<file path="config.mk">
export PLATFORM = asap7
export DESIGN_NAME = uart_cmd_ctrl
export DESIGN_NICKNAME = d
export VERILOG_FILES = /design/src/rtl/uart_cmd_pkg.sv /design/src/rtl/uart_cmd_timer.sv /design/src/rtl/uart_cmd_ctrl.sv
export SDC_FILE = /design/constraint.sdc
export NUM_CORES = 1
export LEC_CHECK = 0
export ABC_CLOCK_PERIOD_IN_PS = 247
export BUFFER_PORTS_ARGS = -buffer_cell BUFx3_ASAP7_75t_R
export CAP_MARGIN = 20
export CORE_MARGIN = 1
export CORE_UTILIZATION = 57
export CORNER = BC
export DETAILED_ROUTE_END_ITERATION = 7
export GPL_ROUTABILITY_DRIVEN = 0
export PLACE_DENSITY = 0.86
export SETUP_SLACK_MARGIN = 10.0
export SLEW_MARGIN = 20
export SYNTH_ARGS = -nofsm -noshare
export SYNTH_HDL_FRONTEND = slang
export SYNTH_SLANG_ARGS = --single-unit
export TNS_END_PERCENT = 20
</file>
<file path="constraint.sdc">
# times in ps, capacitances in fF
create_clock -name clk -period 247 [get_ports clk]
set_clock_uncertainty 5 [all_clocks]
set_input_delay 24.7 -clock clk [delete_from_list [all_inputs] [get_ports clk]]
set_output_delay 24.7 -clock clk [all_outputs]
set_load 2 [all_outputs]
</file>
<file path="src/rtl/uart_cmd_pkg.sv">
// Shared types and constants for the UART command-frame controller.
package uart_cmd_pkg;

    typedef enum logic [2:0] {
        ST_IDLE = 3'd0,
        ST_OPC  = 3'd1,
        ST_ARG  = 3'd2,
        ST_CHK  = 3'd3,
        ST_HOLD = 3'd4
    } cmd_state_t;

    typedef enum logic [1:0] {
        ERR_CHKSUM  = 2'd0,
        ERR_OPCODE  = 2'd1,
        ERR_TIMEOUT = 2'd2,
        ERR_OVERRUN = 2'd3
    } cmd_err_t;

    localparam logic [7:0] SYNC_DEFAULT = 8'hA5;
    localparam int         OPC_W        = 3;

endpackage

</file>
<file path="src/rtl/uart_cmd_timer.sv">
// Inter-byte idle counter: held at zero when disabled or cleared, flags expiry
// on the cycle the count sits at TIMEOUT_CYC-1 with no clearing strobe.
module uart_cmd_timer #(
    parameter int TIMEOUT_CYC = 100000
) (
    input  logic clk,
    input  logic rst_n,
    input  logic clr,
    input  logic en,
    output logic expire
);

    localparam logic [23:0] LIMIT = 24'(TIMEOUT_CYC - 1);

    logic [23:0] cnt;

    always_ff @(posedge clk) begin
        if (!rst_n || clr || !en)
            cnt <= '0;
        else
            cnt <= cnt + 24'd1;
    end

    // A strobe on the limit cycle takes priority, so expiry is masked by clr.
    assign expire = en && !clr && (cnt == LIMIT);

endmodule

</file>
<file path="src/rtl/uart_cmd_ctrl.sv">
// Sequenced SYNC/OPC/ARG/CHK frame parser with valid/ready command output.
// Optional inter-byte timeout is built only when UART_CMD_TIMEOUT_EN is defined.
module uart_cmd_ctrl
    import uart_cmd_pkg::*;
#(
    parameter logic [7:0] SYNC_BYTE   = SYNC_DEFAULT,
    parameter int         TIMEOUT_CYC = 100000
) (
    input  logic             clk,
    input  logic             rst_n,
    input  logic             iRxDv,
    input  logic [7:0]       iRxByte,
    output logic             oCmdValid,
    output logic [OPC_W-1:0] oCmd,
    output logic [7:0]       oCmdArg,
    input  logic             iCmdReady,
    output logic             oBusy,
    output logic             oErrPulse,
    output logic [1:0]       oErrCode,
    output logic [7:0]       oErrCnt
);

    cmd_state_t state;
    logic [7:0] opc_q;
    logic [7:0] arg_q;
    logic       tmo_expire;

`ifdef UART_CMD_TIMEOUT_EN
    logic tmo_en;
    assign tmo_en = (state == ST_OPC) || (state == ST_ARG) || (state == ST_CHK);

    uart_cmd_timer #(
        .TIMEOUT_CYC (TIMEOUT_CYC)
    ) u_timer (
        .clk    (clk),
        .rst_n  (rst_n),
        .clr    (iRxDv),
        .en     (tmo_en),
        .expire (tmo_expire)
    );
`else
    assign tmo_expire = 1'b0;
`endif

    function automatic logic [7:0] sat_inc(input logic [7:0] v);
        return (v == 8'hFF) ? v : v + 8'd1;
    endfunction

    assign oBusy = (state != ST_IDLE);

    // Frame payload bytes carry no reset; they are only read once fully captured.
    always_ff @(posedge clk) begin
        if (iRxDv && state == ST_OPC) opc_q <= iRxByte;
        if (iRxDv && state == ST_ARG) arg_q <= iRxByte;
    end

    always_ff @(posedge clk) begin
        if (!rst_n) begin
            state     <= ST_IDLE;
            oCmdValid <= 1'b0;
            oCmd      <= '0;
            oCmdArg   <= '0;
            oErrPulse <= 1'b0;
            oErrCode  <= ERR_CHKSUM;
            oErrCnt   <= '0;
        end else begin
            oErrPulse <= 1'b0;
            case (state)
                ST_IDLE: begin
                    if (iRxDv && iRxByte == SYNC_BYTE)
                        state <= ST_OPC;
                end
                ST_OPC, ST_ARG: begin
                    if (iRxDv) begin
                        state <= (state == ST_OPC) ? ST_ARG : ST_CHK;
                    end else if (tmo_expire) begin
                        oErrPulse <= 1'b1;
                        oErrCode  <= ERR_TIMEOUT;
                        oErrCnt   <= sat_inc(oErrCnt);
                        state     <= ST_IDLE;
                    end
                end
                ST_CHK: begin
                    if (iRxDv) begin
                        // Checksum is tested first so it wins over a bad opcode.
                        if (iRxByte != (opc_q ^ arg_q)) begin
                            oErrPulse <= 1'b1;
                            oErrCode  <= ERR_CHKSUM;
                            oErrCnt   <= sat_inc(oErrCnt);
                            state     <= ST_IDLE;
                        end else if (opc_q[7:OPC_W] != '0) begin
                            oErrPulse <= 1'b1;
                            oErrCode  <= ERR_OPCODE;
                            oErrCnt   <= sat_inc(oErrCnt);
                            state     <= ST_IDLE;
                        end else begin
                            oCmd      <= opc_q[OPC_W-1:0];
                            oCmdArg   <= arg_q;
                            oCmdValid <= 1'b1;
                            state     <= ST_HOLD;
                        end
                    end else if (tmo_expire) begin
                        oErrPulse <= 1'b1;
                        oErrCode  <= ERR_TIMEOUT;
                        oErrCnt   <= sat_inc(oErrCnt);
                        state     <= ST_IDLE;
                    end
                end
                ST_HOLD: begin
                    if (iRxDv) begin
                        oErrPulse <= 1'b1;
                        oErrCode  <= ERR_OVERRUN;
                        oErrCnt   <= sat_inc(oErrCnt);
                    end
                    if (iCmdReady) begin
                        oCmdValid <= 1'b0;
                        state     <= ST_IDLE;
                    end
                end
                default: state <= ST_IDLE;
            endcase
        end
    end

endmodule
</file>
# Word level (Yosys, flattened, before mapping)

Cells that the tools add are included.

Flip-flop bits (word level): 42
Input port bits: 12
Logic and storage cells: 69

$add $sub $neg: 1
Eq/ne operators: 15
Bitwise logic cells: 3
Muxes and demuxes: 29
Reductions and logical operators: 12

Operators with widths:

| kind                | count |
|---|---|
| $mux 8              | 5 |
| $mux 3              | 6 |
| $eq 8x8->1 const B  | 2 |
| $pmux 8 s2          | 1 |
| $ne 2x2->1 const B  | 7 |
| $pmux 3 s4          | 1 |
| $reduce_and 4->1    | 3 |
| $mux 1              | 9 |
| $add 8x1->8 const B | 1 |
| $mux 2              | 4 |
| $ne 8x8->1          | 1 |
| $xor 8x8->8         | 1 |
| $eq 3x2->1 const B  | 2 |
| $reduce_and 5->1    | 1 |
| $reduce_bool 5->1   | 1 |
| $pmux 1 s2          | 2 |
| $pmux 2 s2          | 1 |
| $eq 3x1->1 const B  | 1 |
| $eq 3x3->1 const B  | 1 |
| $logic_and 1x1->1   | 3 |
| $logic_not 3->1     | 1 |
| $ne 3x3->1 const B  | 1 |
| $reduce_bool 3->1   | 1 |
| $not 1->1           | 2 |
| other kinds (2)     | 2 |

# Longest topological paths before layout

Gate-level depths: netlist of the first run.

Word-level depth: 6
Mapped depth: 8

# Least setup slack after synthesis of the first run

Ideal clock, no wire load.

Kind: reg-to-reg
From: reg opc_q[1]
To: reg oCmdArg[5]
Arrival time: 188.6 ps
Library setup time: 15.2 ps
Stages on the path, launching flop included: 8
Setup slack: 38.2 ps
Path buffers: 1
Clock period less this slack: 208.8 ps
Cell sequence: DFFHQNx1 > XNOR2x1 > XNOR2x1 > OR4x1 > NOR3x2 > BUFx6f > AO21x1 > OA211x2

Cells in the longest elaborated chain, start to end: 4

RTL lines:

| item                       | line                | RTL |
|---|---|---|
| start, declared            | uart_cmd_ctrl.sv:24 | `logic [7:0] opc_q;` |
| start signal, assigned     | uart_cmd_ctrl.sv:53 | `if (iRxDv && state == ST_OPC) opc_q <= iRxByte;` |
| $xor 8x8->8                | uart_cmd_ctrl.sv:86 | `if (iRxByte != (opc_q ^ arg_q)) begin` |
| $ne 8x8->1                 | uart_cmd_ctrl.sv:86 |  |
| $not 1->1 (no line)        | -                   |  |
| $reduce_and 4->1 (no line) | -                   |  |
| end signal, assigned       | uart_cmd_ctrl.sv:98 | `oCmdArg <= arg_q;` |
| end, declared              | uart_cmd_ctrl.sv:15 | `output logic [7:0] oCmdArg,` |

Every way passes these cells.
A chain may end at the register's enable or synchronous reset.

# Final worst setup path of the first run

From: reg opc_q[7]
To: reg oErrCnt[1]

Cells in the longest elaborated chain, start to end: 5
Elaborated cells on any way between the ends: 8

RTL lines:

| item                 | line                | RTL |
|---|---|---|
| $xor 8x8->8          | uart_cmd_ctrl.sv:86 |  |
| $ne 8x8->1           | uart_cmd_ctrl.sv:86 |  |
| $mux 8               | uart_cmd_ctrl.sv:86 |  |
| $mux 8               | uart_cmd_ctrl.sv:84 | `if (iRxDv) begin` |
| $pmux 8 s2           | uart_cmd_ctrl.sv:68 | `case (state)` |
| end signal, assigned | uart_cmd_ctrl.sv:79 | `oErrCnt <= sat_inc(oErrCnt);` |
| end signal, assigned | uart_cmd_ctrl.sv:89 | `oErrCnt <= sat_inc(oErrCnt);` |
| end signal, assigned | uart_cmd_ctrl.sv:94 | `oErrCnt <= sat_inc(oErrCnt);` |
| end, declared        | uart_cmd_ctrl.sv:20 | `output logic [7:0] oErrCnt` |

Several ways; a longest one is shown, not always the timed one. The select of a mux whose other input is x is not followed.

==> key figures, run 1 <==
Global routing
  • Largest net degree at the start of global routing: 26
  • Global-route wire length before repair: 844 um
  • Vias in the first global route: 1,952
  • GRT overflow: 0
  • Gr usage total: 0.07399

Min path
  • Hold Crit Class: in2reg
  • Worst min-delay path startpoint: rst_n
  • Hold Path Stages: 2
  • Sink of the worst hold path: oErrPulse

Worst setup path
  • Reg2reg path depth: 7
  • CP Capture Type: flip-flop
  • Startpoint Class: flip-flop
  • Cell chain of the critical path: XNOR2x1 > XNOR2x1 > OR4x1 > NOR3x2 > BUFx6f > OAI21x1 > OA211x2
  • Worst reg2reg setup slack: 24 ps
  • Most used cell, CP: XNOR2x1
  • Slowest-stage cell, CP: DFFHQNx1
  • Worst r2r src: opc_q[7]
  • Reg2reg end: oErrCnt[1]
  • Crit Path Class: reg2reg
  • Worst Path Required: 283 ps
  • CP max FO: 17
  • CP max stage delay: 51 ps
  • Worst EP arrival: 259 ps

Die
  • # IOs: 36
  • Row count: 26
  • Die area: 86.66 um2
  • Chip height: 9.309 um
  • Initial Util: 0.5996
  • CORE AREA: between 50 and 60 um2
  • Die width: 9.309 um

Yosys
  • Asr flop ratio synth: 0
  • Yosys top cell area share: 0.4021
  • Yosys reg bits: 42
  • Post-Syn Area: 30.46 um2
  • Syn Inst Count: around 240
  • Top post-synthesis cells by count: INVx1, DFFHQNx1, AO21x1
  • Post-synth top area cell: DFFHQNx1
  • Ranking of synthesized cells by area: DFFHQNx1, XNOR2x1, AO21x1
  • Synthesized Nets: roughly 250
  • Post-synthesis average cell area: 0.1291 um2
  • Synth cell types: 33
  • Dominant synthesized flop cell: DFFHQNx1
  • Yosys warns: 1
  • Cell with the most instances after synthesis: INVx1
  • Seq/Total Area, Yosys: 0.4021

Place
  • Port Buffers: 35
  • Placed Instance Area: 34.28 um2
  • Hpwl dp: 390.2 um

Detailed routing
  • WL/cell: 1.567 um
  • Initial DRC count: 16
  • Antenna viol nets, final: 0
  • Total number of vias: roughly 2,100
  • WL final: 517 um
  • Detail-routed via count per cell: 6.333
  • Drt first pass iters: 3
  • Drt drc: 0

Power
  • Pleak: 24.09 nW
  • Pwr per Cell Area: 28,640 mW/mm2
  • Max IR drop VDD: 0.005643 V

Timing
  • Slew @ Worst Pin: 106.2 ps
  • Crit share post-route: 0.9033
  • Final Hold Viols: 0
  • Finish-stage setup viols: 0
  • RSZ-0062 raised after global routing: no
  • Max transition margin: 0.6682
  • Final Max Slew Viols: 0
  • Setup TNS: 0 ps
  • Fmax: 4482 MHz
  • Post-layout minimum cycle time: 223.1 ps

Clocking
  • Clk pin slew, worst setup/hold paths: about 30 ps
  • H-Tree Depth: 2
  • Root buf cell: BUFx2
  • Clock Latency Late Sink: 41 ps
  • Num Clock Sinks: 42
  • Num CTS Buffers: 5
  • CTS tree: done
  • Worst-case clock buffer depth: 2

Layout
  • Antenna fix cells: 0
  • Share of cells above drive strength 1: 0.3165
  • Area of the multi-input gates: ~15 um2
  • Area delta synth->final: 18.24%
  • Register area: 12.25 um2
  • Final net count: 289
  • # fillers: 256
  • Post-layout instance area: 36.01 um2

Job
  • Maxcap violations: 0

Run status
  • Status: finished clean
==> routing by layer <==
layer | global-route usage | up-vias | routed length, um
M1 | - | 853 | -
M2 | 0.1585 | 1097 | 193
M3 | 0.1455 | 118 | 252
M4 | 0.03094 | 22 | 49
M5 | 0.02594 | 0 | 20
M6 | 0 | 0 | 0
M7 | 0 | - | 0
==> report_power, final <==
| part | total [mW] | leakage, nW | switching [mW] | internal, mW |
|---|---|---|---|---|
| combinational | 0.374 | 16.4 | 0.159 | 0.215 |
| sequential | 0.451 | 6.65 | 0.0780 | 0.373 |
| clock | 0.206 | 0.989 | 0.0878 | 0.118 |
| total | 1.03 | 24.1 | 0.324 | 0.707 |
==> per-stage QoR <==
step / power [mW] / setup WS, ps / util / instances / hold WS, ps
after floorplan: 0.7809 / 38.20 / - / 236 / 23.28
after global placement: 0.8250 / 24.58 / 0.6748 / 314 / 35.09
after detailed placement: 0.8316 / 21.36 / 0.6748 / 314 / 35.38
after CTS: 1.032 / 24.88 / 0.7090 / 330 / 1.160
after global routing: 1.057 / 14.61 / 0.7090 / 330 / 0.6177
final: 1.031 / 23.88 / 0.7090 / 330 / 1.263
==> area by class of cell <==
cell class | count | area share
clock buffer | 8 | 0.03198
inverter | 44 | 0.05385
multi-input combinational | 138 | 0.4219
sequential | 42 | 0.3401
tap | 52 | 0.04211
timing repair buffer | 46 | 0.1101
==> flip-flops by register name, indices dropped and copies added, names as in the netlist <==
signal,cells
state,3
oCmdArg,8
oErrCnt,8
arg_q,8
oErrCode,2
oErrPulse,1
oCmd,3
opc_q,8
oCmdValid,1
==> worst max-delay path: cells and delay by family, from the launching register on <==
| family | cells | cell delay, ps |
|---|---|---|
| and+or+nand+nor | 2 | 69 |
| DFF | 1 | 51 |
| xor gates and xnor gates | 2 | 38 |
| AOI/OAI and AO/OA | 2 | 33 |
| buffers and inverters | 1 | 24 |
==> worst max path at each step <==
stage             start    endpoint  slack (ps)  depth (start not counted)
2_1_floorplan  opc_q[1]  oCmdArg[5]          38                          7
3_3_place_gp   opc_q[1]  oErrCnt[1]          25                          7
3_5_place_dp   opc_q[1]  oErrCnt[1]          21                          7
4_1_cts        opc_q[1]  oErrCnt[1]          25                          7
5_1_grt        opc_q[7]  oErrCnt[3]          15                          7
6_report       opc_q[7]  oErrCnt[1]          24                          7
==> cells in the final DEF, fill, tap and decap left out, types with 3 or more instances in the layout <==
master / count
INVx1: 43
OR5x1: 3
AND3x1: 5
OA211x2: 18
OR3x1: 9
DFFHQNx1: 42
NOR2x1: 17
OA21x2: 5
OR4x1: 4
OAI21x1: 7
AO21x1: 28
XNOR2x1: 15
AND4x1: 7
NAND2x1: 3
BUFx3: 37
BUFx2: 13
==> cells by family (layout without fill, tap and decap cells) <==
group,after synthesis,in the layout,synth area share
buffers and inverters,56,98,0.09909
AOI/OAI and AO/OA,64,64,0.2188
and+or+nand+nor,57,57,0.1833
DFF,42,42,0.4021
xor gates and xnor gates,17,17,0.09670
==> what timing repair did <==
action / CTS / global route
gates resized for setup: 0 / 0
hold endpoints to repair: 15 / 0
setup endpoints to repair: 0 / 0
setup buffers: 0 / 0
hold buffers: 8 / 0
Note: power is estimated with default switching activity, not from simulation.
==> run 2, diff against run 1 <==
Settings changed: ABC_CLOCK_PERIOD_IN_PS 247 to 190, BUFFER_PORTS_ARGS -buffer_cell BUFx3_ASAP7_75t_R to unset, CORE_UTILIZATION 57 to 56, DONT_BUFFER_PORTS set to 1, PLACE_DENSITY 0.86 to 0.82.
Clock period 247 ps to 190 ps, I/O delays scaled along.
==> key figures, run 2 (synthesis results as in run 1) <==
Run status
  • Status: complete, but fails checks
  • Violated checks: hold timing, setup timing

Detailed routing
  • Total number of vias: 2,368 (+13%)
  • WL final: 632 um (+22%)
  • Antenna viol nets, final: 0 (unchanged)
  • Detail-routed via count per cell: 6.578 (+3.9%)
  • Drt drc: 0 (unchanged)
  • Initial DRC count: 48 (+32)
  • Drt first pass iters: 4 (+1)
  • WL/cell: 1.756 um (+12%)

Clocking
  • Worst-case clock buffer depth: 2 (unchanged)
  • Num CTS Buffers: 5 (unchanged)
  • Clk pin slew, worst setup/hold paths: 29 ps (about the same)
  • CTS tree: done
  • Clock Latency Late Sink: 40 ps (about the same)
  • H-Tree Depth: 2 (unchanged)
  • Root buf cell: BUFx2
  • Num Clock Sinks: 42 (unchanged)

Layout
  • Register area: 12.25 um2 (unchanged)
  • Area delta synth->final: 24.22%
  • Fin cells: 360 (+9.1%)
  • Core Util, Final: 0.7067 (-0.002256)
  • Antenna fix cells: 0 (unchanged)
  • Final net count: 317 (+9.7%)
  • Share of cells above drive strength 1: 0.3856 (+0.06907)
  • Post-layout instance area: 37.84 um2 (+5.1%)
  • Commonest cells after routing, fill and taps aside: BUFx2, INVx1, DFFHQNx1
  • # fillers: 253 (-1.2%)
  • Area of the multi-input gates: 15.21 um2 (about the same)
  • Most common cell after layout, fill and taps aside: BUFx2

Power
  • Sw frac: 0.3204 (+0.005838)
  • Clock Power Share: 0.140 (-0.060)
  • Pleak: 25.26 nW (+4.9%)
  • Seq pwr share: 0.395 (-0.043)
  • Max IR drop VDD: 0.007668 V (+36%)
  • Total net switching power: 458.1 uW (+41%)
  • Comb power frac: 0.465 (+0.103)
  • Pint: 971.6 uW (+37%)
  • Pwr per Cell Area: 37,790 mW/mm2 (+32%)
  • Final Power: 1.430 mW (+39%)

Global routing
  • Vias in the first global route: 2,142 (+9.7%)
  • GRT overflow: 0 (unchanged)
  • Global-route wire length before repair: 1016 um (+20%)
  • Gr usage total: 0.09008 (+0.01609)
  • Largest net degree at the start of global routing: 26 (unchanged)

Timing
  • Final Hold Viols: 22 (+22)
  • Slew @ Worst Pin: 42.39 ps (-63.79 ps)
  • RSZ-0062 raised after global routing: yes
  • Setup WS post-layout: -16.80 ps (-40.67 ps)
  • Post-layout minimum cycle time: 206.8 ps (-16.33 ps)
  • Crit share post-route: 1.088 (+0.1851)
  • Max transition margin: 0.8675 (+0.1993)
  • Finish-stage setup viols: 22 (+22)
  • Setup TNS: -278.2 ps (-278.2 ps)
  • Final Max Slew Viols: 0 (unchanged)
  • Fmax: 4836 MHz (+7.9%)
  • Min Hold Slack: -28.81 ps (-30.07 ps)

Die
  • Die area: 87.87 um2 (+1.4%)
  • Row count: 27 (+3.8%)
  • CORE AREA: 53.54 um2 (+5.4%)
  • Chip height: 9.374 um (+0.70%)
  • Initial Util: 0.5689 (-0.03070)
  • # IOs: 36 (unchanged)
  • Die width: 9.374 um (+0.70%)

Worst setup path
  • CP max FO: 9 (-8)
  • Slowest-stage cell, CP: DFFHQNx1
  • CP max stage delay: 47 ps (-4 ps)
  • Startpoint Class: flip-flop
  • Crit Path Class: reg2reg
  • CP Capture Type: flip-flop
  • Most used cell, CP: XNOR2x1
  • Worst Path Required: 216 ps (-66 ps)
  • Worst EP arrival: 233 ps (-26 ps)
  • Cell chain of the critical path: XNOR2x1 > XNOR2x1 > OR4x2 > NOR3x2 > BUFx6f > AO21x1 > OA211x2

Place
  • Port Buffers: 0 (-100%)
  • Placed Instance Area: 33.96 um2 (-0.94%)
  • Cell Count Post-Placement: 311 (-0.96%)
  • Hpwl dp: 398.6 um (+2.2%)
  • Setup WS pre-CTS: -16.15 ps (-37.51 ps)

Min path
  • Hold Crit Class: in2reg

Job
  • Maxcap violations: 0 (unchanged)
[run 2: cell type report]
type | instances | area share
multi-input cells | 138 | 0.4019
repair buffers | 74 | 0.1603
flip-flops and latches | 42 | 0.3237
inverters | 44 | 0.05164
clock buffers | 8 | 0.02081
well taps | 54 | 0.04162
[run 2: repair_timing]
action	4_1_cts	5_1_grt
endpoints found under the setup margin	23	25
gates resized for setup	0	4
endpoints found under the hold margin	41	26
pin swaps	11	4
setup buffers	0	1
hold buffers	37	3
[run 2: power by group through the flow]
stage	clock network [mW]	registers (mW)	logic [mW]
finish	0.200	0.564	0.665
global route	0.209	0.569	0.689
CTS	0.200	0.562	0.641
detailed placement	0	0.576	0.578
global placement	0	0.574	0.571
floorplan	0	0.590	0.425
[run 2: worst paths after layout]
check,from,endpoint,slack [ps],cells past startpoint
setup / recovery,opc_q[7],oCmdArg[3],-17,7
hold reg to reg,oErrCnt[7],oErrCnt[7],37,1
setup reg to reg,opc_q[7],oCmdArg[3],-17,7
hold / removal,rst_n,state[0],-29,1
[run 2: routing by layer]
| layer | wire length, um | GRT usage | share of wire |
|---|---|---|---|
| M7 | 0 | 0 | 0 |
| M6 | 0 | 0 | 0 |
| M5 | 20 | 0.02158 | 0.032 |
| M4 | 76 | 0.03236 | 0.12 |
| M3 | 314 | 0.1857 | 0.50 |
| M2 | 221 | 0.1968 | 0.35 |
[run 2: critical path, delay by kind of cell (launching register included)]
kind	cells	cell delay [ps]
AND/OR/NAND/NOR	2	57
flip-flops	1	47
XOR/XNOR	2	36
AO/OA/AOI/OAI	2	33
buffers and inverters	1	18
==> run 3, diff against run 2 <==
Settings changed: BUFFER_PORTS_ARGS set to -buffer_cell BUFx3_ASAP7_75t_R, CORE_UTILIZATION 56 to 51, DONT_BUFFER_PORTS 1 to unset.
==> key figures, run 3 (synthesis results as in run 1) <==
Run status
  • Status: complete, but fails checks
  • Violated checks: setup timing

Layout
  • Antenna fix cells: 0 (unchanged)
  • Commonest cells after routing, fill and taps aside: BUFx3, INVx1, DFFHQNx1
  • Final net count: 334 (+5.4%)
  • Share of cells above drive strength 1: 0.4180 (+0.03234)
  • Most common cell after layout, fill and taps aside: BUFx3
  • Core Util, Final: 0.6886 (-0.01807)
  • Area delta synth->final: 31.07%
  • # fillers: 300 (+19%)

Place
  • Setup WS pre-CTS: -18.30 ps (-2.143 ps)
  • Hpwl dp: 443.5 um (+11%)
  • Port Buffers: 35 (+35)

Clocking
  • CTS tree: done
  • H-Tree Depth: 2 (unchanged)
  • Num Clock Sinks: 42 (unchanged)
  • Num CTS Buffers: 5 (unchanged)
  • Root buf cell: BUFx2
  • Worst-case clock buffer depth: 2 (unchanged)
  • Clock Latency Late Sink: 40 ps (about the same)
  • Clk pin slew, worst setup/hold paths: 29 ps (about the same)

Timing
  • RSZ-0062 raised after global routing: yes
  • Slew @ Worst Pin: 42.91 ps (+0.5197 ps)
  • Setup WS post-layout: -14.88 ps (+1.912 ps)
  • Crit share post-route: 1.078 (-0.01006)
  • Fmax: 4881 MHz (+0.93%)
  • Final Hold Viols: 0 (-100%)
  • Max transition margin: 0.8659 (-0.001624)
  • Finish-stage setup viols: 22 (unchanged)
  • Setup TNS: -229.8 ps (+48.34 ps)
  • Post-layout minimum cycle time: 204.9 ps (-1.912 ps)
  • Final Max Slew Viols: 0 (unchanged)

Power
  • Seq pwr share: 0.400 (+0.005)
  • Pint: 955.4 uW (-1.7%)
  • Final Power: 1.402 mW (-2.0%)
  • Comb power frac: 0.458 (-0.007)
  • Total net switching power: 446.2 uW (-2.6%)
  • Clock Power Share: 0.142 (+0.002)
  • Pwr per Cell Area: 35,110 mW/mm2 (-7.1%)
  • Sw frac: 0.3183 (-0.002073)
  • Pleak: 28.00 nW (+11%)
  • Max IR drop VDD: 0.007762 V (+1.2%)

Detailed routing
  • M3 routed WL: 289 um (-8.0%)
  • Antenna viol nets, final: 0 (unchanged)
  • Detail-routed via count per cell: 6.182 (-6.0%)
  • WL/cell: 1.507 um (-14%)
  • Wl on M2: 218 um (-1.4%)
  • Drt first pass iters: 4 (unchanged)
  • Drt drc: 0 (unchanged)
  • Total length of routed M4 wires: 47 um (-38%)
  • Initial DRC count: 26 (-46%)
  • Total number of vias: 2,343 (-1.1%)
  • WL final: 571 um (-9.7%)

Worst setup path
  • Worst r2r src: arg_q[4]
  • Reg2reg path depth: 7 (unchanged)
  • CP max FO: 12 (+3)
  • Startpoint Class: flip-flop
  • Slowest-stage cell, CP: DFFHQNx1
  • Cell chain of the critical path: XNOR2x1 > XNOR2x1 > OR4x2 > NOR3x2 > BUFx6f > OR4x1 > AND3x1
  • Reg2reg end: oErrCnt[6]
  • Most used cell, CP: XNOR2x1
  • CP Capture Type: flip-flop
  • Crit Path Class: reg2reg
  • Worst reg2reg setup slack: -15 ps (+2 ps)
  • Worst Path Required: 218 ps (about the same)
  • CP max stage delay: 46 ps (about the same)
  • Worst EP arrival: 232 ps (about the same)

Min path
  • Hold Crit Class: in2reg
  • Sink of the worst hold path: state[1]
  • Worst min-delay path startpoint: rst_n
  • Hold Path Stages: 3 (+2)

Die
  • Die area: 94.61 um2 (+7.7%)
  • # IOs: 36 (unchanged)
  • CORE AREA: 57.97 um2 (+8.3%)
  • Row count: 28 (+3.7%)
  • Initial Util: 0.5254 (-0.04349)
  • Die width: 9.727 um (+3.8%)
  • Chip height: 9.727 um (+3.8%)

Global routing
  • GRT overflow: 0 (unchanged)
  • Global-route wire length before repair: 978 um (-3.7%)
  • Largest net degree at the start of global routing: 26 (unchanged)
  • Vias in the first global route: 2,204 (+2.9%)
  • Gr usage total: 0.07715 (-0.01292)

Job
  • Maxcap violations: 0 (unchanged)
==> run 3: cell count changes in the layout (fill, tap and decap cells not counted) <==
cell and change:
BUFx3 +45, AND3x4 +1, AND3x1 -1, BUFx2 -28
INVx2 -1, INVx1 +1, BUFx6f +1, BUFx4f -1
==> run 3: how the worst max path moves through the flow <==
stage | start | end | slack [ps] | depth (start not counted)
floorplan | opc_q[1] | oCmdArg[5] | -19 | 7
global placement | opc_q[7] | oErrCnt[6] | -14 | 7
detailed placement | opc_q[1] | oErrCnt[6] | -18 | 7
CTS | arg_q[5] | oCmd[1] | -17 | 7
global route | opc_q[1] | oCmdArg[5] | -20 | 7
finish | arg_q[4] | oErrCnt[6] | -15 | 7
==> run 3: area by class of cell <==
type | count | area, um2 | share of cell area
inverter | 44 | 1.939 | 0.04858
multi-input combinational | 138 | 15.32 | 0.3839
timing repair buffer | 91 | 7.990 | 0.2001
clock buffer | 8 | 0.7873 | 0.01972
sequential | 42 | 12.25 | 0.3068
tap | 56 | 1.633 | 0.04091
==> run 3: worst max-delay path: cells and delay by family, from the launching register on <==
kind / cells / cell delay [ps]
DFF: 1 / 46
and+or+nand+nor: 4 / 86
buffers and inverters: 1 / 20
xor gates and xnor gates: 2 / 36
==> run 3: repair_timing <==
item | in CTS | in global routing
endpoints found under the setup margin | 23 | 26
resized for setup | 0 | 3
setup buffers | 0 | 1
endpoints found under the hold margin | 20 | 1
pin swaps | 18 | 8
hold buffers | 11 | 1
==> run 3: metrics by stage <==
| stage | hold slack [ps] | instances | area, um2 |
|---|---|---|---|
| after floorplan | 17.58 | 236 | 30.46 |
| after global routing | 8.221 | 379 | 39.92 |
| after CTS | 0.3668 | 377 | 39.54 |
| after detailed placement | 33.77 | 358 | 37.95 |
| final | 9.787 | 379 | 39.92 |
| after global placement | 33.67 | 358 | 37.95 |
==> run 3: per-layer routing <==
layer  up-vias  track usage  part of all wire
M7           -            0                 0
M1         944            -                 -
M2        1249       0.1705              0.38
M5           0      0.02375             0.026
M6           0            0                 0
M3         125       0.1550              0.51
M4          25      0.02488             0.082
==> run 3: power groups by stage <==
| stage | Combinational (mW) | Sequential [mW] | Clock [mW] |
|---|---|---|---|
| after floorplan | 0.425 | 0.590 | 0 |
| after global placement | 0.620 | 0.572 | 0 |
| after CTS | 0.636 | 0.561 | 0.199 |
| final | 0.642 | 0.560 | 0.199 |
| after detailed placement | 0.628 | 0.576 | 0 |
| after global routing | 0.668 | 0.566 | 0.209 |
